$ cat src/rtl/vending_pkg.sv
// Shared vending-machine definitions: coin denominations, coin index type, dispenser states.
// Latency: n/a (types and constants only).
// Backpressure: n/a.
package vending_pkg;

    localparam int NUM_COINS = 5;

    // Index 0..4 selects a denomination; wider than needed so 5..7 can be rejected explicitly.
    typedef logic [2:0] coin_idx_t;

    localparam coin_idx_t LAST_COIN_IDX = coin_idx_t'(NUM_COINS - 1);

    // Coin values in ascending order, indexed by coin_idx_t.
    localparam logic [7:0] COIN_VALUE [NUM_COINS] = '{8'd10, 8'd20, 8'd50, 8'd100, 8'd200};

    typedef enum logic [1:0] {
        DS_IDLE     = 2'd0,
        DS_SELECT   = 2'd1,
        DS_DISPENSE = 2'd2,
        DS_DONE     = 2'd3
    } disp_state_t;

    // Value of a denomination; out-of-range indices map to 0.
    function automatic logic [7:0] coin_value(input coin_idx_t idx);
        logic [7:0] v;
        case (idx)
            3'd0:    v = COIN_VALUE[0];
            3'd1:    v = COIN_VALUE[1];
            3'd2:    v = COIN_VALUE[2];
            3'd3:    v = COIN_VALUE[3];
            3'd4:    v = COIN_VALUE[4];
            default: v = 8'd0;
        endcase
        return v;
    endfunction

endpackage

$ cat src/rtl/coin_selector.sv
// Greedy pick of the largest stocked denomination not exceeding the remaining amount.
// Latency: purely combinational.
// Backpressure: none; evaluated every cycle, consumed only while the dispenser is selecting.
module coin_selector
    import vending_pkg::*;
(
    input  logic [7:0]           remaining,
    input  logic [NUM_COINS-1:0] avail,
    output logic                 found,
    output coin_idx_t            idx
);

    // Ascending scan: the last qualifying denomination wins, which is the largest.
    always_comb begin
        found = 1'b0;
        idx   = '0;
        for (int i = 0; i < NUM_COINS; i++) begin
            if (avail[i] && (COIN_VALUE[i] <= remaining)) begin
                found = 1'b1;
                idx   = coin_idx_t'(i);
            end
        end
    end

endmodule

$ cat src/rtl/change_dispenser.sv
// Change payout: accepts an amount, ejects coins greedily one per handshake, reports shortfall.
// Latency: first coin 1 cycle after acceptance; one coin per 2 cycles with ack held high; done 1 cycle after last ack.
// Backpressure: change_ready only in IDLE; a coin is held stable on coin_out until coin_ack.
// Optional build macro CHANGE_DISPENSER_STATS_EN adds coins_total / shortfall_events counters.
module change_dispenser
    import vending_pkg::*;
#(
    parameter int INV_W      = 4,
    parameter int INIT_COUNT = 8
)
(
    input  logic        clk,
    input  logic        rst,
    input  logic [7:0]  change_in,
    input  logic        change_valid,
    output logic        change_ready,
    output logic [7:0]  coin_out,
    output logic        coin_valid,
    input  logic        coin_ack,
    input  logic        refill_valid,
    input  logic [2:0]  refill_idx,
    output logic        busy,
    output logic        done,
`ifdef CHANGE_DISPENSER_STATS_EN
    output logic [15:0] coins_total,
    output logic [7:0]  shortfall_events,
`endif
    output logic [7:0]  shortfall
);

    localparam logic [1:0] S_IDLE     = DS_IDLE;
    localparam logic [1:0] S_SELECT   = DS_SELECT;
    localparam logic [1:0] S_DISPENSE = DS_DISPENSE;
    localparam logic [1:0] S_DONE     = DS_DONE;

    localparam logic [INV_W-1:0] INV_MAX  = '1;
    localparam logic [INV_W-1:0] INV_INIT = INV_W'(INIT_COUNT);

    logic [1:0]             state;
    logic [7:0]             remaining;
    coin_idx_t              sel_idx;
    logic [INV_W-1:0]       inv [NUM_COINS];

    logic [NUM_COINS-1:0]   avail;
    logic [NUM_COINS-1:0]   inv_inc;
    logic [NUM_COINS-1:0]   inv_dec;
    logic                   pick_found;
    coin_idx_t              pick_idx;
    logic                   ack_take;
    logic                   refill_hit;

    assign change_ready = (state == S_IDLE);
    assign coin_valid   = (state == S_DISPENSE);
    assign busy         = (state != S_IDLE);
    assign done         = (state == S_DONE);

    // An ack only counts while a coin is actually presented.
    assign ack_take   = coin_valid && coin_ack;
    assign refill_hit = refill_valid && (refill_idx <= LAST_COIN_IDX);

    coin_selector u_coin_selector (
        .remaining (remaining),
        .avail     (avail),
        .found     (pick_found),
        .idx       (pick_idx)
    );

    // Per-denomination stock flags and the increment/decrement requests for this cycle.
    always_comb begin
        avail   = '0;
        inv_inc = '0;
        inv_dec = '0;
        for (int d = 0; d < NUM_COINS; d++) begin
            avail[d]   = (inv[d] != '0);
            inv_inc[d] = refill_hit && (refill_idx == coin_idx_t'(d));
            inv_dec[d] = ack_take && (sel_idx == coin_idx_t'(d));
        end
    end

    // Payout sequencer: latch amount, pick a coin, wait for its ack, repeat, then report.
    always_ff @(posedge clk) begin
        if (rst) begin
            state     <= S_IDLE;
            remaining <= '0;
            coin_out  <= '0;
            sel_idx   <= '0;
            shortfall <= '0;
        end else begin
            case (state)
                S_IDLE: begin
                    if (change_valid) begin
                        remaining <= change_in;
                        state     <= S_SELECT;
                    end
                end
                S_SELECT: begin
                    if (pick_found && (remaining != 8'd0)) begin
                        coin_out <= coin_value(pick_idx);
                        sel_idx  <= pick_idx;
                        state    <= S_DISPENSE;
                    end else begin
                        shortfall <= remaining;
                        state     <= S_DONE;
                    end
                end
                S_DISPENSE: begin
                    // Selection guaranteed coin_out <= remaining, so no underflow here.
                    if (coin_ack) begin
                        remaining <= remaining - coin_out;
                        coin_out  <= '0;
                        state     <= S_SELECT;
                    end
                end
                S_DONE: begin
                    state <= S_IDLE;
                end
                default: begin
                    state <= S_IDLE;
                end
            endcase
        end
    end

    // Inventory counters: saturating refill, decrement on ack, simultaneous hit cancels out.
    always_ff @(posedge clk) begin
        for (int d = 0; d < NUM_COINS; d++) begin
            if (rst) begin
                inv[d] <= INV_INIT;
            end else if (inv_inc[d] && !inv_dec[d]) begin
                if (inv[d] != INV_MAX) begin
                    inv[d] <= inv[d] + 1'b1;
                end
            end else if (inv_dec[d] && !inv_inc[d]) begin
                inv[d] <= inv[d] - 1'b1;
            end
        end
    end

`ifdef CHANGE_DISPENSER_STATS_EN
    // Saturating usage counters, cleared only by reset.
    always_ff @(posedge clk) begin
        if (rst) begin
            coins_total      <= '0;
            shortfall_events <= '0;
        end else begin
            if (ack_take && (coins_total != 16'hFFFF)) begin
                coins_total <= coins_total + 16'd1;
            end
            if (done && (shortfall != 8'd0) && (shortfall_events != 8'hFF)) begin
                shortfall_events <= shortfall_events + 8'd1;
            end
        end
    end
`endif

endmodule

$ cat config.mk
export PLATFORM = asap7
export DESIGN_NAME = change_dispenser
export DESIGN_NICKNAME = d
export VERILOG_FILES = /design/src/rtl/vending_pkg.sv /design/src/rtl/coin_selector.sv /design/src/rtl/change_dispenser.sv
export SDC_FILE = /design/constraint.sdc
export NUM_CORES = 1
export LEC_CHECK = 0
export BUFFER_PORTS_ARGS = -buffer_cell BUFx2_ASAP7_75t_R
export CAP_MARGIN = 30
export CORE_MARGIN = 1
export CORE_UTILIZATION = 56
export CORNER = BC
export DETAILED_ROUTE_END_ITERATION = 8
export GPL_ROUTABILITY_DRIVEN = 0
export GPL_TIMING_DRIVEN = 0
export HOLD_SLACK_MARGIN = 15.0
export PLACE_DENSITY = 0.79
export SYNTH_ARGS = -nofsm -noshare
export SYNTH_HDL_FRONTEND = slang
export SYNTH_SLANG_ARGS = --single-unit
$ cat constraint.sdc
# times in ps, capacitances in fF
create_clock -name clk -period 800 [get_ports clk]
set_clock_uncertainty 10 [all_clocks]
set_input_delay 80 -clock clk [delete_from_list [all_inputs] [get_ports clk]]
set_output_delay 80 -clock clk [all_outputs]
set_load 0.5 [all_outputs]
After elaboration in Yosys (flattened, before gate mapping)
Memories as Yosys holds them, arrays and structs flattened.
Cells that the tools add are included.

storage, ports and cells
  output and inout bits = 20
  bits in writable memories = 20
  register bits after elaboration = 29
  memories kept = 1
  logic and storage cells = 185

cells by class
  equality and inequality tests = 23
  bitwise operators = 11
  magnitude comparators = 6
  add/sub/neg operators = 11
  reduce and logical (&&, ||, !) cells = 56
  muxes and demuxes = 72

memory list
  name  words  bits a word  read ports  clocked after Yosys merged registers in  write ports  line                    text
  inv   5      4            5           0                                        5            change_dispenser.sv:42  logic [INV_W-1:0] inv [NUM_COINS];

operator list
  operator               number
  $mux W1                49
  $mux W4                10
  $pmux W8 S5            1
  $mux W8                4
  $pmux W8 S2            2
  $logic_and A1 B1 Y1    28
  $add A4 B1 Y4 const B  5
  $ne A4 B4 Y1 const B   5
  $reduce_bool A4 Y1     5
  $sub A4 B1 Y4 const B  5
  $eq A3 B2 Y1 const B   6
  $logic_not A1 Y1       10
  $or A1 B1 Y1           10
  $eq A3 B1 Y1 const B   3
  $eq A3 B3 Y1 const B   3
  $logic_not A3 Y1       3
  $le A4 B8 Y1 const A   1
  $le A5 B8 Y1 const A   1
  $le A6 B8 Y1 const A   1
  $le A7 B8 Y1 const A   1
  $le A8 B8 Y1 const A   1
  $mux W2                4
  $pmux W2 S4            1
  $reduce_bool A8 Y1     1
  12 further kinds       19

Longest topological paths before layout
Gate-level depths: netlist of run 1.
An unclocked memory read counts as a cell.

  depth in word-level cells = 11
  depth in mapped cells = 10
  depth with buffers taken out = 10

Hierarchy
A second synthesis of run 1 with hierarchy kept.

unflattened totals
  cell total of the unflattened synthesis = 417
  area, all modules = 49.280 um2

by module, submodules not included
  module            instances  area each (um2)  seq. area each (um2)  cells an instance
  change_dispenser  1          47.239           13.997                395
  coin_selector     1          2.041            0.000                 22

Worst setup path after synthesis of run 1
OpenSTA, ideal clock, no wires.

  path kind = input to register
  start = in coin_ack
  end = mem inv[4][3]
  stages = 9
  path slack = 499.3 ps
  arrival time = 275.6 ps
  required time = 774.9 ps
  library setup time = 15.1 ps
  cell sequence = INVx1 -> OR5x1 -> OR3x1 -> INVx1 -> FAx1 -> FAx1 -> AND4x1 -> OR3x1 -> AO21x1

RTL lines
  what                line                    text
  start: declaration  change_dispenser.sv:19  input logic coin_ack,
  end: declaration    change_dispenser.sv:42

==> impl_metrics.csv, run 1 <==
group,metric,value,unit
critical_path,r2r_end,"inv[4][3]",
worst_hold_path,hp-class,"flop to flop",
clocking,cts-hold-fix-buffers,0,
placement,io_buffers,33,
detailed_routing,first_iter_violations,118,
critical_path,critPathLaunch,"state[0]",
finish,antenna_cells,0,
power,ir_worst_vdd,1.27,mV
detailed_routing,dr_wl_m4,89,µm
logic_synthesis,ys_seq_area_share,28.2,%
floorplan,start_util,57.8,%
floorplan,die_h,11.4,µm
timing,worst_slew_pin_slew,60.5,ps
grt,overflow,0,
critical_path,rr_startpoint,"state[0]",
logic_synthesis,synthesis.area,49.6,µm²
clocking,cts.sinks,48,
floorplan,dieArea,130,µm²
critical_path,critPathMaxFanout,10,
logic_synthesis,synth-seq-cells,48,
critical_path,worstPathArrival,337,ps
timing,fin_crit_sh,38.7,%
clocking,cts_made_buffers,5,
detailed_routing,drt-total-wl,997,µm
detailed_routing,route.detailed.drc,0,
power,power_frac_seq,45.1,%
timing,setup_violations,0,
power,p_leak,35.7,nW
clocking,clockRootBuffer,"BUFx2",
floorplan,die_w,11.4,µm
detailed_routing,num_vias,3802,
power,p_sw,85.0,µW
placement,dpl.hpwl,768,µm
critical_path,reg2reg_depth,10,
critical_path,start_kind,"flop",
clocking,cts.repair.resized,0,
clocking,postCtsSetupBuffers,0,
clocking,insertion_delay,45,ps
clocking,clock_path_buffers,2,
timing,finalHoldViolCount,0,
timing,relSlewSlack,81.1,%
timing,worst_slack,491,ps
critical_path,required,827,ps
grt,grt_pass1_wl,1620,µm
logic_synthesis,syn_inst,397,
critical_path,critPathMaxStageDelay,50,ps
placement,dp_slack,466,ps
clocking,cts_tree,"done",
grt,grtUsageTotal,9.16,%
logic_synthesis,synth_fp_nets,418,
run,drv_cap,0,
status,status,"finished clean",
finish,fin_nets,458,
floorplan,core,85.8,µm²
logic_synthesis,syn_avg_cell_area,0.125,µm²
critical_path,cp-endpoint,"inv[4][3]",
logic_synthesis,synth_warnings,1,
timing,slew_violations,0,
critical_path,rrSetupSlack,491,ps
finish,syn2layout_area_growth,10.2,%
floorplan,placementRows,34,
timing,fin_tns_setup,0,ps
power,power_frac_clock,19.3,%
power,comb_power_share,35.6,%
critical_path,cp-end-kind,"flop",
detailed_routing,wl_per_cell,1.97,µm
logic_synthesis,synth.distinct_cells,46,
clocking,htreeDepth,2,
detailed_routing,wl_m3,482,µm
critical_path,cpMaxStageDelayCell,"OR5x1",
critical_path,critPathKind,"flop to flop",
detailed_routing,m2Wirelength,393,µm
finish,fin_area,54.6,µm²
detailed_routing,route.antenna.remaining_nets,0,
timing,period_needed,309,ps
detailed_routing,drt-pass1-iter-count,4,
finish,post_route_cells_drive_above_1_share,32.0,%
timing,clock.fmax,3230,MHz
power,power.internal,152,µW
grt,grt_pass1_vias,3536,
finish,nFillCells,486,
logic_synthesis,ys.flop_type,"DFFHQNx1",
placement,postPlaceCellArea,53.9,µm²
grt,grt_start_max_net_pins,17,
power,p_per_area,4340,mW/mm²
logic_synthesis,async_reset_ff_share,0,%
timing,rsz0062_at_grt,"no",
clocking,clk_pin_slew_worst_paths,37,ps
detailed_routing,vias_per_cell,7.51,
critical_path,worstPathCellList,"BUFx3 > INVx1 > OR5x1 > OR3x1 > INVx1 > FAx1 > FAx1 > AND4x1 > OR3x1 > AO21x1",
power,switching_share,35.9,%
floorplan,io_pins,36,
==> registers in the layout, indices dropped and copies added, names as in the netlist <==
name / flops
inv: 20
remaining: 8
shortfall: 8
coin_out: 7
sel_idx: 3
state: 2
==> area by class of cell <==
cell class / count / area (µm²) / area share (%)
timing repair buffer: 33 / 2.41 / 4.41
buffer: 27 / 2.45 / 4.49
sequential: 48 / 14.0 / 25.6
clock inverter: 3 / 0.277 / 0.507
tie: 1 / 0.0437 / 0.0801
multi-input combinational: 275 / 31.0 / 56.9
inverter: 46 / 2.03 / 3.71
tap: 68 / 1.98 / 3.63
clock buffer: 5 / 0.365 / 0.668
==> power groups by stage <==
stage	Clock (mW)	Sequential [mW]	Combinational, mW
final	0.0458	0.107	0.0844
after global routing	0.0488	0.107	0.0876
after floorplan	0	0.110	0.0709
after CTS	0.0460	0.107	0.0839
after detailed placement	0	0.110	0.0838
after global placement	0	0.110	0.0826
==> cells in the mapped netlist, types with 2 or more instances <==
cell      number  area, µm²
DFFHQNx1      48       14.0
INVx1         45       1.97
AO21x1        29       2.54
NAND2x1       25       2.19
OAI21x1       23       2.68
AND3x1        20       1.75
AND2x2        18       1.57
BUFx2         16       1.17
AND4x1        15       1.53
OA211x2       15       1.75
OR4x1         12       1.22
NOR2x1        11      0.962
AOI21x1       10       1.17
OR3x1         10      0.875
OA21x2         8      0.816
OR2x2          8      0.700
AND5x1         6      0.700
NOR3x1         6      0.962
AOI211x1       5      0.875
AOI221x1       5       1.02
BUFx3          5      0.437
BUFx6f         5      0.729
FAx1           5       1.02
OR5x1          5      0.583
AO22x1         4      0.525
AO31x2         4      0.933
AO32x1         4      0.467
AND4x2         3      0.350
NAND3x1        3      0.481
XOR2x2         3      0.481
AND5x2         2      0.583
AO221x1        2      0.292
AO33x2         2      0.292
AOI22x1        2      0.292
OAI22x1        2      0.292
==> per-stage QoR <==
step                      cells  total power, mW  util [%]  hold WS [ps]
after global routing        506            0.243      63.7          31.5
after CTS                   506            0.237      63.7          30.2
after detailed placement    498            0.194      62.9          28.5
after floorplan             397            0.180         -          26.8
after global placement      498            0.193      62.9          27.6
final                       506            0.237      63.7          30.3
==> critical path: cells and delay by family, from the launching register on <==
family          cells  cell delay [ps]
simple gates        4              130
buf+inv             3               57
compound gates      1               13
fa+ha+maj           2               48
flops               1               41
==> worst min-delay path by stage <==
stage                          from        end  slack (ps)  cells past startpoint
final                     inv[3][3]  inv[3][3]          30                      1
after global routing      inv[3][3]  inv[3][3]          32                      1
after CTS                 inv[3][3]  inv[3][3]          30                      1
after detailed placement  inv[3][3]  inv[3][3]          28                      1
after global placement    inv[3][3]  inv[3][3]          28                      1
after floorplan           inv[3][3]  inv[3][3]          27                      1
==> routing by layer <==
metal  part of all wire (%)  GRT usage (%)  vias up
M7                        0              0        -
M5                      3.1           2.39        0
M3                       48           18.0      206
M4                      8.9           1.95       33
M1                        -              -     1508
M6                        0              0        0
M2                       39           22.1     2055
==> cells by family (layout without fill, tap and decap cells) <==
logic type / count (synthesis) / after routing / share of synthesized area, %
other: 1 / 1 / 0.0883
AO/OA/AOI/OAI: 116 / 116 / 28.4
buffers and inverters: 73 / 114 / 9.03
AND/OR/NAND/NOR: 149 / 149 / 30.6
adder cells (fa/ha/maj): 6 / 6 / 2.32
XOR/XNOR: 4 / 4 / 1.29
flip-flops: 48 / 48 / 28.2
==> layout by cell type, fill, tap and decap left out, types with 6 or more instances in the layout <==
cell type	n
OR3x1	10
NAND2x1	25
NOR2x1	11
DFFHQNx1	48
AND5x1	6
OR2x2	8
AND3x1	20
AOI21x1	10
NOR3x1	6
INVx1	45
AO21x1	29
OA211x2	15
AND2x2	18
BUFx2	54
OA21x2	8
OR4x1	12
OAI21x1	23
AND4x1	15
Note: power is estimated with default switching activity, not from simulation.
==> inputs of run 2 (changes only) <==
- clock period: 800 -> 320 ps (I/O delays scaled with it)
==> run 2 against run 1 <==
  * Global-route usage is 0.19 points higher
  * Sequential power up 150%
  * Hold slack worse by 14 ps
  * Largest cell class unchanged
  * Largest power group unchanged
  * Highest routed layer unchanged
==> impl_metrics.csv, run 2 (synthesis gave the netlist of run 1 again) <==
group,metric,value,unit
timing,worst_slack,7.24,ps
timing,clock.fmax,3200,MHz
critical_path,cpMaxStageDelayCell,"OR5x1",
floorplan,start_util,57.8,%
power,power_frac_seq,44.7,%
clocking,cts.repair.resized,0,
grt,busiest_layer,"M2",
clocking,clk_pin_slew_worst_paths,38,ps
critical_path,worstPathCellList,"BUFx3 > INVx1 > OR5x1 > OR3x1 > INVx1 > FAx1 > FAx1 > AND4x1 > OR3x1 > AO21x1",
timing,worst_slew_pin_slew,61.2,ps
clocking,clock_path_buffers,2,
timing,relSlewSlack,80.9,%
grt,grt_pass1_vias,3595,
critical_path,worstPathArrival,339,ps
grt,grt_start_max_net_pins,17,
detailed_routing,dr_wl_m4,95,µm
timing,rsz0062_at_grt,"no",
floorplan,die_h,11.4,µm
status,status,"finished clean",
grt,m4_usage,1.95,%
detailed_routing,m2Wirelength,392,µm
critical_path,cp_num_buf_inv,3,
critical_path,start_kind,"flop",
power,ir_worst_vdd,3.22,mV
placement,dp_slack,12.2,ps
timing,period_needed,313,ps
critical_path,required,346,ps
power,p_leak,36.3,nW
finish,post_route_cells_drive_above_1_share,34.2,%
grt,gr-usage-m3,18.5,%
critical_path,reg2reg_depth,10,
floorplan,die_w,11.4,µm
timing,finalHoldViolCount,0,
critical_path,critPathKind,"flop to flop",
critical_path,critPathLaunch,"state[0]",
power,power_frac_clock,19.2,%
timing,fin_tns_setup,0,ps
grt,grt_util_m2,22.5,%
power,switching_share,35.8,%
detailed_routing,wl_per_cell,1.95,µm
finish,mostFrequentLayoutCells,"BUFx2 (69), DFFHQNx1 (48), INVx1 (45)",
worst_hold_path,hold_path_depth,5,
detailed_routing,wl_m3,496,µm
finish,antenna_cells,0,
critical_path,cp-end-kind,"flop",
finish,largest_reg_flops,20,
power,comb_power_share,36.1,%
power,power.internal,383,µW
clocking,clockRootBuffer,"BUFx2",
clocking,postCtsSetupBuffers,0,
detailed_routing,drt-total-wl,1020,µm
floorplan,core,85.8,µm²
detailed_routing,vias_per_cell,7.45,
worst_hold_path,hp-class,"primary input to flop",
critical_path,r2r_end,"inv[4][3]",
critical_path,rrSetupSlack,7,ps
floorplan,dieArea,130,µm²
floorplan,io_pins,36,
grt,grtUsageTotal,9.35,%
clocking,cts.sinks,48,
grt,overflow,0,
run,drv_cap,0,
critical_path,rr_startpoint,"state[0]",
finish,top_regs,"inv (20), remaining (8), shortfall (8)",
finish,fin_nets,473,
timing,fin_crit_sh,97.7,%
detailed_routing,first_iter_violations,114,
clocking,insertion_delay,45,ps
placement,io_buffers,33,
finish,syn2layout_area_growth,12.4,%
power,p_per_area,10700,mW/mm²
critical_path,critPathMaxStageDelay,50,ps
power,p_sw,214,µW
detailed_routing,route.antenna.remaining_nets,0,
placement,dpl.hpwl,768,µm
clocking,cts-hold-fix-buffers,14,
worst_hold_path,hold_end,"remaining[1]",
worst_hold_path,holdCritStartpoint,"change_in[1]",
timing,slew_violations,0,
critical_path,cp_top_family,"simple AND/OR/NAND/NOR gates",
grt,grt_pass1_wl,1650,µm
finish,final_common_cell,"BUFx2",
clocking,cts_tree,"done",
detailed_routing,num_vias,3883,
clocking,cts_made_buffers,5,
clocking,htreeDepth,2,
finish,largest-register,"inv",
timing,setup_violations,0,
detailed_routing,route.detailed.drc,0,
detailed_routing,drt-pass1-iter-count,3,
floorplan,placementRows,34,
critical_path,critPathMaxFanout,10,
-- run 2: cell count changes in the layout (fill, tap and decap cells not counted), sizes merged --
cell / delta
BUF: +15
-- run 2: worst register-to-register path, stage by stage, from the launching register on --
cell and delay [ps]:
DFFHQNx1 41, BUFx3 21, INVx1 26, OR5x1 51, OR3x1 34, INVx1 13
FAx1 19, FAx1 30, AND4x1 33, OR3x1 15, AO21x1 13
-- run 2: final cells by class --
cell class | instances | area (µm²)
Clock buffer | 5 | 0.365
Inverter | 46 | 2.03
Tap cell | 68 | 1.98
Multi-Input combinational cell | 275 | 31.0
Buffer | 27 | 2.45
Fill cell | 483 | 30.1
Tie cell | 1 | 0.0437
Clock inverter | 3 | 0.277
Sequential cell | 48 | 14.0
Timing Repair Buffer | 48 | 3.50
-- run 2: worst max path at each step --
stage          slack, ps  cells after the start   endpoint
3_3_place_gp          17                     10  inv[4][3]
2_1_floorplan         31                     10  inv[4][3]
4_1_cts               11                     10  inv[4][3]
6_report               7                     10  inv[4][3]
3_5_place_dp          12                     10  inv[4][3]
5_1_grt                2                     10  inv[4][3]
-- run 2: power groups by stage --
stage | clock network (mW) | registers [mW] | logic [mW]
2_1_floorplan | 0 | 0.274 | 0.177
3_3_place_gp | 0 | 0.275 | 0.206
3_5_place_dp | 0 | 0.275 | 0.209
4_1_cts | 0.115 | 0.267 | 0.214
5_1_grt | 0.122 | 0.268 | 0.224
6_report | 0.114 | 0.267 | 0.216
-- run 2: through the flow --
stage | hold WS, ps | util [%] | instance area, µm² | instances | power, mW
floorplan | 26.8 | - | 49.6 | 397 | 0.451
global placement | 27.6 | 62.9 | 53.9 | 498 | 0.482
detailed placement | 28.5 | 62.9 | 53.9 | 498 | 0.485
CTS | 15.6 | 64.8 | 55.6 | 520 | 0.595
global route | 16.3 | 64.9 | 55.7 | 521 | 0.613
finish | 16.4 | 64.9 | 55.7 | 521 | 0.597
-- run 2: per-layer routing --
| metal | up-vias | share of wire [%] |
|---|---|---|
| M6 | 0 | 0 |
| M5 | 0 | 3.2 |
| M3 | 226 | 49 |
| M1 | 1538 | - |
| M2 | 2085 | 39 |
| M7 | - | 0 |
| M4 | 34 | 9.3 |
==> inputs of run 3 (changes only) <==
- SYNTH_HIERARCHICAL: not set -> 1
- SYNTH_MINIMUM_KEEP_SIZE: not set -> 0
==> run 3 against run 2 <==
  * Clock-buffer cell count stayed put
  * Register-to-register slack better by 12 ps
  * Via count is 2.0% higher
  * Global-route usage is 0.16 points lower
  * Critical path depth is 1 higher
  * Synthesized cell count is 5.0% higher
  * Power is 13% higher
  * Critical path type unchanged
  * Largest cell class unchanged
  * Highest routed layer unchanged
==> impl_metrics.csv, run 3 <==
group,metric,value,unit
floorplan,start_util,57.5,%
clocking,cts_tree,"done",
logic_synthesis,synth_fp_nets,435,
logic_synthesis,ys_seq_area_share,28.4,%
timing,fin_crit_sh,94.0,%
run,drv_cap,0,
finish,fin_nets,489,
logic_synthesis,ys.flop_type,"DFFHQNx1",
critical_path,critPathMaxFanout,6,
timing,finalHoldViolCount,0,
timing,setup_violations,0,
timing,period_needed,301,ps
detailed_routing,drt-total-wl,957,µm
power,p_per_area,12200,mW/mm²
power,power.total,672,µW
finish,post_route_cells_drive_above_1_share,35.0,%
detailed_routing,first_iter_violations,93,
finish,syn2layout_area_growth,12.0,%
worst_hold_path,hp-class,"primary input to flop",
detailed_routing,route.detailed.drc,0,
logic_synthesis,synth_warnings,33,
logic_synthesis,synthesis.area,49.3,µm²
timing,worst_slew_pin_slew,59.9,ps
logic_synthesis,async_reset_ff_share,0,%
grt,grt_pass1_wl,1560,µm
logic_synthesis,ys_top_cells_by_area,"DFFHQNx1 (28%), AO21x1 (5.7%), NAND2x1 (5.0%), OA211x2 (5.0%), INVx1 (4.9%)",
power,p_leak,37.9,nW
floorplan,die_h,11.4,µm
grt,overflow,0,
finish,fin_area,55.2,µm²
detailed_routing,wl_per_cell,1.78,µm
clocking,cts_made_buffers,5,
status,status,"finished clean",
placement,postPlaceCellArea,53.7,µm²
finish,largest_reg_flops,20,
floorplan,io_pins,36,
timing,relSlewSlack,81.3,%
critical_path,cp-end-kind,"flop",
floorplan,core,85.8,µm²
finish,antenna_cells,0,
logic_synthesis,syn_avg_cell_area,0.118,µm²
detailed_routing,drt-pass1-iter-count,4,
critical_path,worstPathArrival,325,ps
finish,final_common_cell,"BUFx2",
timing,rsz0062_at_grt,"no",
logic_synthesis,synth_top_cell_area_share,28.4,%
timing,clock.fmax,3330,MHz
logic_synthesis,synth_top_area_cell,"DFFHQNx1",
grt,grtUsageTotal,9.18,%
clocking,postCtsSetupBuffers,0,
critical_path,required,344,ps
floorplan,dieArea,130,µm²
critical_path,rrSetupSlack,19,ps
grt,grt_pass1_vias,3572,
finish,nFillCells,494,
logic_synthesis,synth-seq-cells,48,
finish,regArea,14.0,µm²
finish,multiInputGateArea,30.7,µm²
clocking,clockRootBuffer,"BUFx2",
finish,top_regs,"inv (20), remaining (8), shortfall (8)",
floorplan,die_w,11.4,µm
timing,slew_violations,0,
detailed_routing,num_vias,3959,
detailed_routing,vias_per_cell,7.35,
logic_synthesis,synth.distinct_cells,38,
critical_path,start_kind,"flop",
clocking,insertion_delay,43,ps
timing,fin_tns_setup,0,ps
floorplan,placementRows,34,
critical_path,critPathKind,"flop to flop",
finish,mostFrequentLayoutCells,"BUFx2 (62), INVx1 (55), DFFHQNx1 (48)",
placement,io_buffers,33,
placement,dpl.hpwl,717,µm
finish,largest-register,"inv",
power,ir_worst_vdd,3.32,mV
clocking,clk_pin_slew_worst_paths,33,ps
clocking,clock_path_buffers,2,
logic_synthesis,synth_common_cells,"INVx1 (55), DFFHQNx1 (48), AO21x1 (32)",
clocking,cts.sinks,48,
detailed_routing,route.antenna.remaining_nets,0,
logic_synthesis,synth_most_common_cell,"INVx1",
grt,grt_start_max_net_pins,15,
logic_synthesis,syn_inst,417,
clocking,htreeDepth,2,
[run 3: metrics by stage]
step | setup WS (ps) | cells | utilization, % | hold WS, ps
floorplan | 34.7 | 417 | - | 30.3
global placement | 19.5 | 518 | 62.6 | 31.6
detailed placement | 19.2 | 518 | 62.6 | 31.8
CTS | 22.2 | 538 | 64.3 | 16.2
global route | 11.9 | 539 | 64.4 | 15.7
finish | 19.3 | 539 | 64.4 | 18.0
[run 3: worst paths after layout]
kind / cells past startpoint / endpoint / start
worst max-delay path: 11 / coin_out[6] / remaining[2]
worst min-delay path: 4 / remaining[6] / change_in[6]
worst max register to register: 11 / coin_out[6] / remaining[2]
worst min register to register: 1 / inv[1][3] / inv[1][3]
[run 3: kinds of logic (layout without fill, tap and decap cells)]
| logic type | Yosys count | after routing | share of synthesized area (%) |
|---|---|---|---|
| and+or+nand+nor | 163 | 163 | 31.4 |
| AOI/OAI and AO/OA | 108 | 108 | 24.5 |
| buffers and inverters | 78 | 132 | 9.23 |
| DFF | 48 | 48 | 28.4 |
| xor gates and xnor gates | 17 | 17 | 5.53 |
| adders and majority gates | 2 | 2 | 0.828 |
| other | 1 | 1 | 0.0888 |
[run 3: area by class of cell]
type | instances | area share [%]
Clock inverter | 2 | 0.264
Inverter | 58 | 4.75
Tie cell | 1 | 0.0792
Tap cell | 68 | 3.59
Timing Repair Buffer | 47 | 6.21
Clock buffer | 5 | 0.660
Buffer | 20 | 3.49
Multi-Input combinational cell | 290 | 55.6
Sequential cell | 48 | 25.4
[run 3: critical path, cell delays in order (launching register included)]
cell and delay [ps]:
DFFHQNx1 58, INVx1 26, OA21x2 22, OR5x1 32, AO21x1 15, OR3x2 24
INVx1 6, AO21x2 18, NOR2x1 20, OR2x2 27, NAND2x1 11, OA211x2 20
[run 3: routing by layer]
| layer | GRT usage [%] | wire length [µm] | vias up | part of all wire [%] |
|---|---|---|---|---|
| M4 | 2.43 | 80 | 39 | 8.4 |
| M1 | - | - | 1575 | - |
| M7 | 0 | 0 | - | 0 |
| M5 | 2.22 | 31 | 0 | 3.2 |
| M2 | 21.0 | 376 | 2112 | 39 |
| M3 | 18.8 | 468 | 233 | 49 |
| M6 | 0 | 0 | 0 | 0 |
[run 3: power by group]
part | internal (mW) | leakage, nW | switching (mW)
logic | 0.152 | 29.9 | 0.137
registers | 0.261 | 7.66 | 0.0203
clock network | 0.0252 | 0.315 | 0.0772
[run 3: repair_timing]
action                    CTS  global route
hold buffers               13             1
resized for setup           0             0
hold endpoints to repair    9             1
